[src/rtl/stream_mux_arb.sv]
// N:1 streaming multiplexer with run-time selectable arbitration (fixed, round-robin, forced)
// feeding a one-entry registered output stage with valid/ready handshakes.

module stream_mux_arb_lane #(
    parameter int WIDTH = 5
) (
    input  logic             i_grant,
    input  logic             i_can_load,
    input  logic             i_rst,
    input  logic             i_valid,
    input  logic [WIDTH-1:0] i_data,
    output logic             o_ready,
    output logic             o_xfer,
    output logic [WIDTH-1:0] o_data
);
    assign o_ready = i_grant & i_can_load & ~i_rst;
    assign o_xfer  = o_ready & i_valid;
    // Masked so the top can OR-reduce lanes instead of building a wide mux.
    assign o_data  = {WIDTH{o_xfer}} & i_data;
endmodule

module stream_mux_arb #(
    parameter  int WIDTH    = 5,
    parameter  int CHANNELS = 4,
    localparam int SEL_W    = $clog2(CHANNELS)
) (
    input  logic                      i_clk,
    input  logic                      i_rst,
    input  logic [CHANNELS*WIDTH-1:0] i_in_data,
    input  logic [CHANNELS-1:0]       i_in_valid,
    output logic [CHANNELS-1:0]       o_in_ready,
    input  logic [1:0]                i_mode,
    input  logic [SEL_W-1:0]          i_force_sel,
    output logic [WIDTH-1:0]          o_out_data,
    output logic                      o_out_valid,
    input  logic                      i_out_ready,
    output logic [SEL_W-1:0]          o_out_chan
);
    localparam logic [1:0] MODE_RR    = 2'b01;
    localparam logic [1:0] MODE_FORCE = 2'b10;

    logic [WIDTH-1:0]                r_out_data;
    logic                            r_out_valid;
    logic [SEL_W-1:0]                r_out_chan;
    logic [SEL_W-1:0]                r_rr_ptr;

    logic                            w_can_load;
    logic [CHANNELS-1:0]             w_hi_mask;
    logic [CHANNELS-1:0]             w_force_hit;
    logic [CHANNELS-1:0]             w_low_all;
    logic [CHANNELS-1:0]             w_low_hi;
    logic [CHANNELS-1:0]             w_grant;
    logic [CHANNELS-1:0]             w_xfer;
    logic [CHANNELS-1:0][WIDTH-1:0]  w_lane_data;
    logic [WIDTH-1:0]                w_sel_data;
    logic [SEL_W-1:0]                w_xfer_idx;
    logic                            w_any_xfer;

    function automatic logic [CHANNELS-1:0] f_lowest(input logic [CHANNELS-1:0] v);
        logic [CHANNELS-1:0] g;
        g = '0;
        for (int i = 0; i < CHANNELS; i++)
            if (v[i] && g == '0) g[i] = 1'b1;
        return g;
    endfunction

    assign w_can_load = ~r_out_valid | i_out_ready;

    genvar gi;
    generate
        for (gi = 0; gi < CHANNELS; gi++) begin : g_lane
            // Round-robin scans channels at or above the pointer first, then wraps to the rest.
            assign w_hi_mask[gi]   = (SEL_W'(gi) >= r_rr_ptr);
            assign w_force_hit[gi] = (SEL_W'(gi) == i_force_sel) & i_in_valid[gi];

            stream_mux_arb_lane #(.WIDTH(WIDTH)) u_lane (
                .i_grant    (w_grant[gi]),
                .i_can_load (w_can_load),
                .i_rst      (i_rst),
                .i_valid    (i_in_valid[gi]),
                .i_data     (i_in_data[gi*WIDTH +: WIDTH]),
                .o_ready    (o_in_ready[gi]),
                .o_xfer     (w_xfer[gi]),
                .o_data     (w_lane_data[gi])
            );
        end
    endgenerate

    always_comb begin
        w_low_all = f_lowest(i_in_valid);
        w_low_hi  = f_lowest(i_in_valid & w_hi_mask);
        case (i_mode)
            MODE_RR:    w_grant = (w_low_hi != '0) ? w_low_hi : w_low_all;
            MODE_FORCE: w_grant = w_force_hit;
            default:    w_grant = w_low_all;
        endcase
    end

    always_comb begin
        w_xfer_idx = '0;
        w_sel_data = '0;
        for (int i = 0; i < CHANNELS; i++) begin
            if (w_xfer[i]) w_xfer_idx = SEL_W'(i);
            w_sel_data = w_sel_data | w_lane_data[i];
        end
    end

    assign w_any_xfer = |w_xfer;

    always_ff @(posedge i_clk or posedge i_rst) begin
        if (i_rst) begin
            r_out_data  <= '0;
            r_out_valid <= 1'b0;
            r_out_chan  <= '0;
            r_rr_ptr    <= '0;
        end else if (w_any_xfer) begin
            r_out_data  <= w_sel_data;
            r_out_chan  <= w_xfer_idx;
            r_out_valid <= 1'b1;
            r_rr_ptr    <= (w_xfer_idx == SEL_W'(CHANNELS-1)) ? '0 : w_xfer_idx + SEL_W'(1);
        end else if (i_out_ready) begin
            r_out_valid <= 1'b0;
        end
    end

    assign o_out_data  = r_out_data;
    assign o_out_valid = r_out_valid;
    assign o_out_chan  = r_out_chan;
endmodule

[config.mk]
export PLATFORM = asap7
export DESIGN_NAME = stream_mux_arb
export DESIGN_NICKNAME = d
export VERILOG_FILES = /design/src/rtl/stream_mux_arb.sv
export SDC_FILE = /design/constraint.sdc
export NUM_CORES = 1
export LEC_CHECK = 0
export BUFFER_PORTS_ARGS = -buffer_cell BUFx2_ASAP7_75t_R
export CORE_MARGIN = 0.5
export CORE_UTILIZATION = 49
export CORNER = BC
export CTS_CLUSTER_DIAMETER = 10
export CTS_CLUSTER_SIZE = 14
export DETAILED_ROUTE_END_ITERATION = 16
export PLACE_DENSITY = 0.89
export REMOVE_ABC_BUFFERS = 1
export SLEW_MARGIN = 15
export SYNTH_ARGS = -nofsm -noshare
export SYNTH_HDL_FRONTEND = slang
export SYNTH_SLANG_ARGS = --single-unit
export TNS_END_PERCENT = 5
[constraint.sdc]
# times in ps, capacitances in fF
create_clock -name i_clk -period 300 [get_ports i_clk]
set_clock_uncertainty 20 [all_clocks]
set_input_delay 15 -clock i_clk [delete_from_list [all_inputs] [get_ports i_clk]]
set_output_delay 15 -clock i_clk [all_outputs]
set_load 1 [all_outputs]
# Word-level counts from Yosys, hierarchy flattened
# Cells that the tools add are included.
# Widths: inputs -> output; s select.
word_totals:
  mem_bits_rw: 0
  regBits: 10
  romBits: 0
  latch_bits: 0
  mem_count: 0
  inputBits: 31
op_classes:
  n_addsub: 1
  n_lt_le_gt_ge: 3
  eq_ne: 6
  div: 0
  muxes: 16
  multipliers: 0
  n_shift: 0
  bitwise: 29
  reduce_logical: 14
ops:
  columns: ["cell", "count"]
  rows:
  - ["$and 5x5->5", 4]
  - ["$and 1x1->1", 16]
  - ["$or 5x5->5", 3]
  - ["$mux 1", 11]
  - ["$pmux 4 s2", 1]
  - ["$logic_and 1x1->1", 6]
  - ["$logic_not 2->1", 3]
  - ["$logic_not 3->1", 2]
  - ["$mux 2", 3]
  - ["$and 4x4->4", 1]
  - ["$eq 2x2->1 const A", 2]
  - ["$eq 2x2->1 const B", 2]
  - ["$ge 1x2->1 const A", 2]
  - ["$mux 4", 1]
  - ["$not 1->1", 4]
  - ["$reduce_bool 4->1", 1]
  - ["$reduce_or 4->1", 1]
  - ["$add 2x1->2 const B", 1]
  - ["$eq 1x2->1 const A", 1]
  - ["$eq 2x1->1 const B", 1]
  - ["$ge 2x2->1 const A", 1]
  - ["$reduce_bool 2->1", 1]
  - ["$or 1x1->1", 1]

# Depth between registers and ports, before layout
# Gate-level depths: netlist of the first run.
depth:
  depth_word: 23
  ltp_mapped: 8
  mapped_depth_nobuf: 6

# Modules after synthesis
# A second synthesis of the first run with hierarchy kept.
unflattened:
  cells_unflattened: 120
  hier_area_um2: 14.172
modules_own_cells:
  columns: ["mod", "cells_each", "seq_area_each_um2", "n_inst", "area_per_inst_um2"]
  rows:
  - ["stream_mux_arb", 84, 3.791, 1, 10.323]
  - ["stream_mux_arb_lane", 9, 0.000, 4, 0.962]

# Worst setup path after synthesis of the first run
# No wires, ideal clock.
synth_path:
  path_type: "register -> register"
  start: "reg r_rr_ptr[1]"
  end: "reg r_out_data[1] (netlist: o_out_data[1])"
  arrival_time_ps: 197.8
  setup_slack_ps: 76.7
  t_required_ps: 274.5
  setup_ps: 5.5
  stages_incl_launch_ff: 9
  path_buffers: 2
  path_cell_list: "DFFASRHQNx1 > BUFx3 > INVx1 > OA211x2 > AO222x2 > AND3x2 > BUFx6f > AO222x2 > OA31x2"
synth_via:
  elab_cells_between_ends: 37
  cone_classes: "order compare: 3; mux: 6; bitwise: 21; reduce/logical: 7"
synth_lines:
  columns: ["element", "line", "source"]
  rows:
  - ["start, declared", "45", "logic [SEL_W-1:0] r_rr_ptr;"]
  - ["start signal, assigned", "120", "r_rr_ptr <= (w_xfer_idx == SEL_W'(CHANNELS-1)) ? '0 : w_xfer_idx + SEL_W'(1);"]
  - ["$ge 1x2->1", "73", "assign w_hi_mask[gi] = (SEL_W'(gi) >= r_rr_ptr);"]
  - ["$and 4x4->4 (*)", "91", "w_low_hi = f_lowest(i_in_valid & w_hi_mask);"]
  - ["$mux 1", "63", "if (v[i] && g == '0) g[i] = 1'b1;"]
  - ["$not 1->1", "63", null]
  - ["$logic_and 1x1->1", "63", null]
  - ["$mux 1", "63", null]
  - ["$logic_not 2->1", "63", null]
  - ["$logic_and 1x1->1", "63", null]
  - ["[4 not listed]", null, null]
  - ["$reduce_bool 4->1", "93", "MODE_RR: w_grant = (w_low_hi != '0) ? w_low_hi : w_low_all;"]
  - ["$mux 4 (*)", "93", null]
  - ["$pmux 4 s2 (*)", "92", "case (i_mode)"]
  - ["$and 1x1->1 (*) (2 in a row)", "16", "assign o_ready = i_grant & i_can_load & ~i_rst;"]
  - ["via g_lane[3].u_lane.o_ready", "12", "output logic o_ready,"]
  - ["$and 1x1->1 (*)", "17", "assign o_xfer = o_ready & i_valid;"]
  - ["$and 5x5->5", "19", "assign o_data = {WIDTH{o_xfer}} & i_data;"]
  - ["$or 5x5->5", "104", "w_sel_data = w_sel_data | w_lane_data[i];"]
  - ["end signal, assigned", "117", "r_out_data <= w_sel_data;"]
  - ["end, declared", "42", "logic [WIDTH-1:0] r_out_data;"]
# The timed path passes the listed nets; every way through them passes the cells marked *.
# A chain may end at the register's enable or synchronous reset.

# Worst setup path in the final report of the first run
layout_path:
  start: "reg r_rr_ptr[1]"
  end: "reg r_out_data[2] (netlist: o_out_data[2])"
layout_via:
  elab_chain_len: 22
  elab_cells_between_ends: 37
  cone_classes: "order compare: 3; mux: 6; bitwise: 21; reduce/logical: 7"
layout_rtl:
  columns: ["element", "line"]
  rows:
  - ["$ge 1x2->1", "73"]
  - ["$and 4x4->4 (*)", "91"]
  - ["$mux 1", "63"]
  - ["$not 1->1", "63"]
  - ["$logic_and 1x1->1", "63"]
  - ["$mux 1", "63"]
  - ["$logic_not 2->1", "63"]
  - ["$logic_and 1x1->1", "63"]
  - ["[3 not listed]", null]
  - ["$mux 1", "63"]
  - ["$reduce_bool 4->1", "93"]
  - ["$mux 4 (*)", "93"]
  - ["$pmux 4 s2 (*)", "92"]
  - ["$and 1x1->1 (2 in a row)", "16"]
  - ["$and 1x1->1", "17"]
  - ["$and 5x5->5", "19"]
  - ["$or 5x5->5 (3 in a row)", "104"]
# Every way passes the cells marked *; elsewhere a longest branch is shown, timed or not.

==> results of run 1 <==
==> kinds of logic after synthesis <==
kind of cell	synth area share, %
AOI/OAI and AO/OA	34.8
buffers and inverters	13.3
DFF	27.7
and+or+nand+nor	23.9
other	0.320
==> final timing paths <==
path                                           start                        end  slack, ps  depth (start not counted)
min in group asynchronous                      i_rst  o_out_data[2]$_DFFE_PP0P_          3                          4
min                                    i_in_valid[2]    r_rr_ptr[1]$_DFFE_PP0P_          3                          3
max                          r_rr_ptr[1]$_DFFE_PP0P_  o_out_data[2]$_DFFE_PP0P_         40                          7
min reg2reg                o_out_chan[0]$_DFFE_PP0P_  o_out_chan[0]$_DFFE_PP0P_         28                          2
max in group asynchronous                      i_rst    r_rr_ptr[0]$_DFFE_PP0P_        243                          4
max reg2reg                  r_rr_ptr[1]$_DFFE_PP0P_  o_out_data[2]$_DFFE_PP0P_         40                          7
==> power groups by stage <==
stage,logic [uW],clock network [uW],registers (uW)
after floorplan,98.4,0,97.9
after CTS,156,30.4,99.2
after detailed placement,139,0,101
after global placement,138,0,100
after global routing,164,31.8,101
final,157,30.3,99.1
==> final cells by class <==
cell class	count	area (um2)	share of cell area, %
Tap cell	38	1.11	5.96
Inverter	19	0.875	4.70
Clock buffer	3	0.219	1.18
Multi-Input combinational cell	65	8.02	43.1
Tie cell	10	0.437	2.35
Sequential cell	10	3.79	20.4
Timing Repair Buffer	57	4.16	22.3
==> metal layers <==
metal	up-vias	part of all wire [%]	global-route usage, %	wire length, um
M1	488	-	-	-
M2	640	31	19.6	99
M3	101	53	22.1	167
M4	32	7.9	1.86	25
M5	0	7.3	5.63	23
M6	0	0	0	0
M7	-	0	0	0
==> cell usage in the layout (no fill, tap or decap), drive strengths merged <==
| cell | netlist | layout |
|---|---|---|
| AND2 | 9 | 9 |
| AND3 | 3 | 3 |
| AND4 | 2 | 2 |
| AO21 | 5 | 5 |
| AO211 | 1 | 1 |
| AO221 | 2 | 2 |
| AO222 | 6 | 6 |
| AO32 | 2 | 2 |
| AOI21 | 2 | 2 |
| AOI22 | 1 | 1 |
| BUF | 10 | 60 |
| DFFASRHQN | 10 | 10 |
| INV | 19 | 19 |
| NAND2 | 3 | 3 |
| NOR2 | 3 | 3 |
| NOR3 | 2 | 2 |
| OA21 | 2 | 2 |
| OA211 | 6 | 6 |
| OA31 | 5 | 5 |
| OAI21 | 1 | 1 |
| OR2 | 2 | 2 |
| OR3 | 2 | 2 |
| OR4 | 6 | 6 |
| TIEHI | 1 | 10 |
==> state kept, by name, indices dropped and copies added, names as in the netlist <==
signal,flops
o_out_chan,2
o_out_valid,1
o_out_data,5
r_rr_ptr,2
==> repair_timing <==
action,4_1_cts,5_1_grt
hold endpoints to repair,16,0
hold buffers,15,0
setup buffers,0,0
==> through the flow <==
| stage | hold slack, ps | cell area [um2] | power (uW) | worst slack [ps] | std cells |
|---|---|---|---|---|---|
| final | 2.50 | 18.6 | 286 | 40.0 | 202 |
| after floorplan | -9.34 | 13.1 | 196 | 69.2 | 104 |
| after global placement | 3.93 | 17.3 | 237 | 57.9 | 184 |
| after detailed placement | 4.24 | 17.3 | 239 | 55.5 | 184 |
| after CTS | 2.56 | 18.6 | 286 | 41.7 | 202 |
| after global routing | 2.91 | 18.6 | 297 | 33.0 | 202 |
==> critical path, delay by kind of cell, from the launching register on <==
kind                   cells  cell delay (ps)
AO/OA/AOI/OAI              3               83
flip-flops                 1               62
AND/OR/NAND/NOR            2               54
buffers and inverters      2               28
==> impl_metrics.csv, run 1 <==
group,metric,value,unit
pwr,pwr-share-seq,34.6,%
sta,finalCritPeriodShare,86.7,%
critical_path,cp-start-kind,"flop",
sta,hold_viol_final,0,
detailed_routing,drt_wl_total,315,um
clock_network,clock_latency,28,ps
global_route,grt_max_degree,16,
final_layout,drive_above_1_share,58.5,%
critical_path,critPathMaxStageDelay,62,ps
status,status,"complete, no violations",
clock_network,cts_tree,"done",
synth,yosys_warnings,1,
clock_network,path_clk_slew,13,ps
synth,synth.largest_area_cell,"DFFASRHQNx1",
pwr,clkPwrFrac,10.6,%
detailed_routing,vias_per_cell,6.24,
clock_network,ctsLongestPathBuffers,2,
pwr,switching_share,35.5,%
synth,synth-async-reset-ratio,100,%
clock_network,htreeDepth,1,
die,die_x,6.28,um
hold_path,min-delay-path-class,"in -> reg",
die,num_rows,19,
pwr,leakage,0.00964,uW
global_route,grt-ovfl-total,0,
sta,setup_viol,0,
synth,ys_seq_area_share,27.7,%
pwr,pwr-share-comb,54.8,%
synth,synth_seq_cells,10,
die,start_util,50.9,%
synth,synth_top_area_share,27.7,%
pwr,p_per_area,15400,nW/um2
placement,globalplace.congestion,0.514,
pwr,max-vdd-ir-drop,6560,uV
synth,syn_area_per_cell,0.130,um2
synth,syn_inst,105,
critical_path,crit_fanout,14,
sta,setup_tns,0,ps
synth,synth_most_common_cell,"INVx1",
die,pin_count,43,
clock_network,ctsRootBufferMaster,"BUFx2",
sta,slew_viol_final,0,
detailed_routing,ant_nets,0,
sta,clock.fmax,3850,MHz
placement,hpwl,240,um
sta,tightest_slew,69.3,ps
critical_path,slowest_stage,"DFFASRHQNx1",
synth,ys_top_cells_by_count,"INVx1, DFFASRHQNx1, AND2x2",
critical_path,cp.arrival,257,ps
clock_network,cts-resized-gates,0,
critical_path,cp-end-kind,"flop",
clock_network,cts-buffers-inserted,3,
detailed_routing,drc,0,
global_route,grt_usage,10.1,%
detailed_routing,drtIter0Drc,39,
detailed_routing,wire_per_inst,1.56,um
sta,max_slew_margin,78.3,%
pwr,p_sw,102,uW
synth,synthDistinctLibCells,33,
die,die_area,39.5,um2
clock_network,numClockSinks,10,
critical_path,crit_type,"reg -> reg",
critical_path,required,297,ps
critical_path,crit_chain,"INVx1 > OA211x2 > AO222x2 > AND3x2 > NOR3x2 > OA31x2 > BUFx2",
final_layout,fin_nets,197,
final_layout,synthToLayoutAreaGrowth,36.0,%
global_route,first_global_vias,1296,
final_layout,num_antenna_cells,0,
die,die_y,6.28,um
pwr,internal-power,185,uW
final_layout,finish.utilization,69.2,%
detailed_routing,vias,1261,
placement,port_buffers,42,
synth,ys.flop_type,"DFFASRHQNx1",
detailed_routing,dr.pass1.iters,2,
global_route,grt_pass1_wl,524,um
sta,rsz0062_at_grt,"no",
sta,period_needed,260,ps
job,drv_cap,0,
synth,synth_area,13.7,um2
die,core,26.9,um2
final_layout,fillerInstances,149,
synth,synthTopCellsByArea,"DFFASRHQNx1, OA31x2, AO222x2",
Power figures use the tool's default switching activity.
==> run 2, diff against run 1 <==
PLACE_DENSITY = 0.81   (was 0.89)
==> impl_metrics.csv, run 2 (synthesis gave the netlist of run 1 again) <==
group,metric,value,unit
pwr,p_per_area,16000,nW/um2
clock_network,numClockSinks,10,
detailed_routing,wire_per_inst,1.47,um
critical_path,critPathTopFamily,"compound AO/OA/AOI/OAI gates",
critical_path,cp.buffers_inverters,2,
sta,finalCritPeriodShare,86.5,%
global_route,grt_usage,9.67,%
clock_network,cts_setup_buffers,0,
pwr,pwr-share-comb,51.7,%
sta,clock.fmax,3850,MHz
die,die_x,6.28,um
die,num_rows,19,
sta,hold_viol_final,0,
pwr,pwr-share-seq,32.8,%
final_layout,drive_above_1_share,58.8,%
status,status,"complete, no violations",
critical_path,crit_type,"reg -> reg",
placement,port_buffers,42,
sta,rsz0062_at_grt,"no",
placement,dp_slack,57.0,ps
pwr,leakage,0.00979,uW
sta,setup_viol,0,
hold_path,min-delay-path-class,"in -> reg",
detailed_routing,drc,0,
global_route,first_global_vias,1250,
placement,globalplace.congestion,0.479,
sta,tightest_slew,67.9,ps
critical_path,crit_fanout,14,
die,core,26.9,um2
pwr,internal-power,199,uW
sta,fin_ws,40.4,ps
critical_path,critPathMaxStageDelay,62,ps
detailed_routing,wl_m4,19,um
critical_path,cp-start-kind,"flop",
pwr,max-vdd-ir-drop,7460,uV
clock_network,clock_latency,29,ps
pwr,clkPwrFrac,15.5,%
critical_path,slowest_stage,"DFFASRHQNx1",
final_layout,synthToLayoutAreaGrowth,37.3,%
clock_network,ctsRootBufferMaster,"BUFx2",
die,pin_count,43,
clock_network,path_clk_slew,15,ps
critical_path,cp.arrival,256,ps
final_layout,mostFrequentLayoutCells,"BUFx2, INVx1, DFFASRHQNx1, TIEHIx1, AND2x2",
detailed_routing,top_layer_used,"M5",
critical_path,crit_chain,"INVx1 > OA211x2 > AO222x2 > AND3x2 > NOR3x2 > OA31x2 > BUFx2",
clock_network,cts-buffers-inserted,3,
final_layout,fin_nets,197,
final_layout,num_antenna_cells,0,
sta,period_needed,260,ps
detailed_routing,ant_nets,0,
global_route,grt-ovfl-total,0,
final_layout,largest_reg_flops,5,
detailed_routing,vias_per_cell,6.04,
final_layout,final_common_cell,"BUFx2",
detailed_routing,drtIter0Drc,19,
clock_network,htreeDepth,1,
global_route,grt_max_degree,16,
critical_path,cp-end-kind,"flop",
pwr,switching_share,33.7,%
sta,max_slew_margin,78.8,%
detailed_routing,dr.pass1.iters,4,
detailed_routing,wl_m2,106,um
clock_network,ctsLongestPathBuffers,2,
detailed_routing,wl_m3,154,um
placement,hpwl,223,um
critical_path,required,297,ps
job,drv_cap,0,
die,die_y,6.28,um
sta,setup_tns,0,ps
pwr,p_sw,102,uW
sta,slew_viol_final,0,
die,start_util,50.9,%
clock_network,cts_tree,"done",
die,die_area,39.5,um2
detailed_routing,drt_wl_total,299,um
global_route,grt_pass1_wl,506,um
detailed_routing,vias,1227,
final_layout,fillerInstances,152,
-- run 2: cell types whose count changed in the layout (fill, tap and decap cells not counted), sizes merged --
cell and delta:
BUF +1
-- run 2: per-layer routing --
| layer | vias to the layer above | global-route usage (%) |
|---|---|---|
| M1 | 489 | - |
| M6 | 0 | 0 |
| M5 | 0 | 4.99 |
| M2 | 634 | 20.6 |
| M3 | 79 | 20.2 |
| M7 | - | 0 |
| M4 | 25 | 1.34 |
-- run 2: layout make-up --
type | instances | area [um2] | share of cell area (%)
flip-flops and latches | 10 | 3.79 | 20.2
tie cells | 10 | 0.437 | 2.33
inverters | 19 | 0.875 | 4.66
well taps | 38 | 1.11 | 5.90
repair buffers | 57 | 4.16 | 22.1
clock buffers | 4 | 0.394 | 2.10
multi-input cells | 65 | 8.02 | 42.7
-- run 2: per-stage QoR --
step	power, uW	hold slack, ps	cell area [um2]	instances	utilization [%]
2_1_floorplan	196	-9.34	13.1	104	-
6_report	301	0.498	18.8	203	69.9
5_1_grt	312	0.254	18.8	203	69.9
3_3_place_gp	238	3.73	17.3	184	64.4
3_5_place_dp	238	4.06	17.3	184	64.4
4_1_cts	301	0.842	18.8	203	69.9
-- run 2: repair_timing --
item / CTS / global route
hold endpoints to repair: 16 / 0
resized for setup: 0 / 0
hold buffers: 15 / 0
setup endpoints to repair: 0 / 0
-- run 2: power groups by stage --
stage               combinational (uW)  sequential (uW)  clock (uW)
finish                             156             98.6        46.7
floorplan                         98.4             97.9           0
detailed placement                 138              100           0
global route                       163              100        49.1
CTS                                155             98.7        47.2
global placement                   138             99.8           0
-- run 2: path summary, 6_finish.rpt --
check | start | end | slack, ps | cells after the start
setup / recovery | r_rr_ptr[1]$_DFFE_PP0P_ | o_out_data[4]$_DFFE_PP0P_ | 40 | 7
hold / removal | i_in_valid[2] | r_rr_ptr[1]$_DFFE_PP0P_ | 0.5 | 3
setup reg to reg | r_rr_ptr[1]$_DFFE_PP0P_ | o_out_data[4]$_DFFE_PP0P_ | 40 | 7
hold reg to reg | o_out_chan[0]$_DFFE_PP0P_ | o_out_chan[0]$_DFFE_PP0P_ | 29 | 2
max in group asynchronous | i_rst | o_out_data[1]$_DFFE_PP0P_ | 244 | 4
min in group asynchronous | i_rst | o_out_data[2]$_DFFE_PP0P_ | 3 | 4
-- run 2: worst min-delay path: stages --
cell and delay, ps:
BUFx2 13, AND2x2 16, AO221x1 18
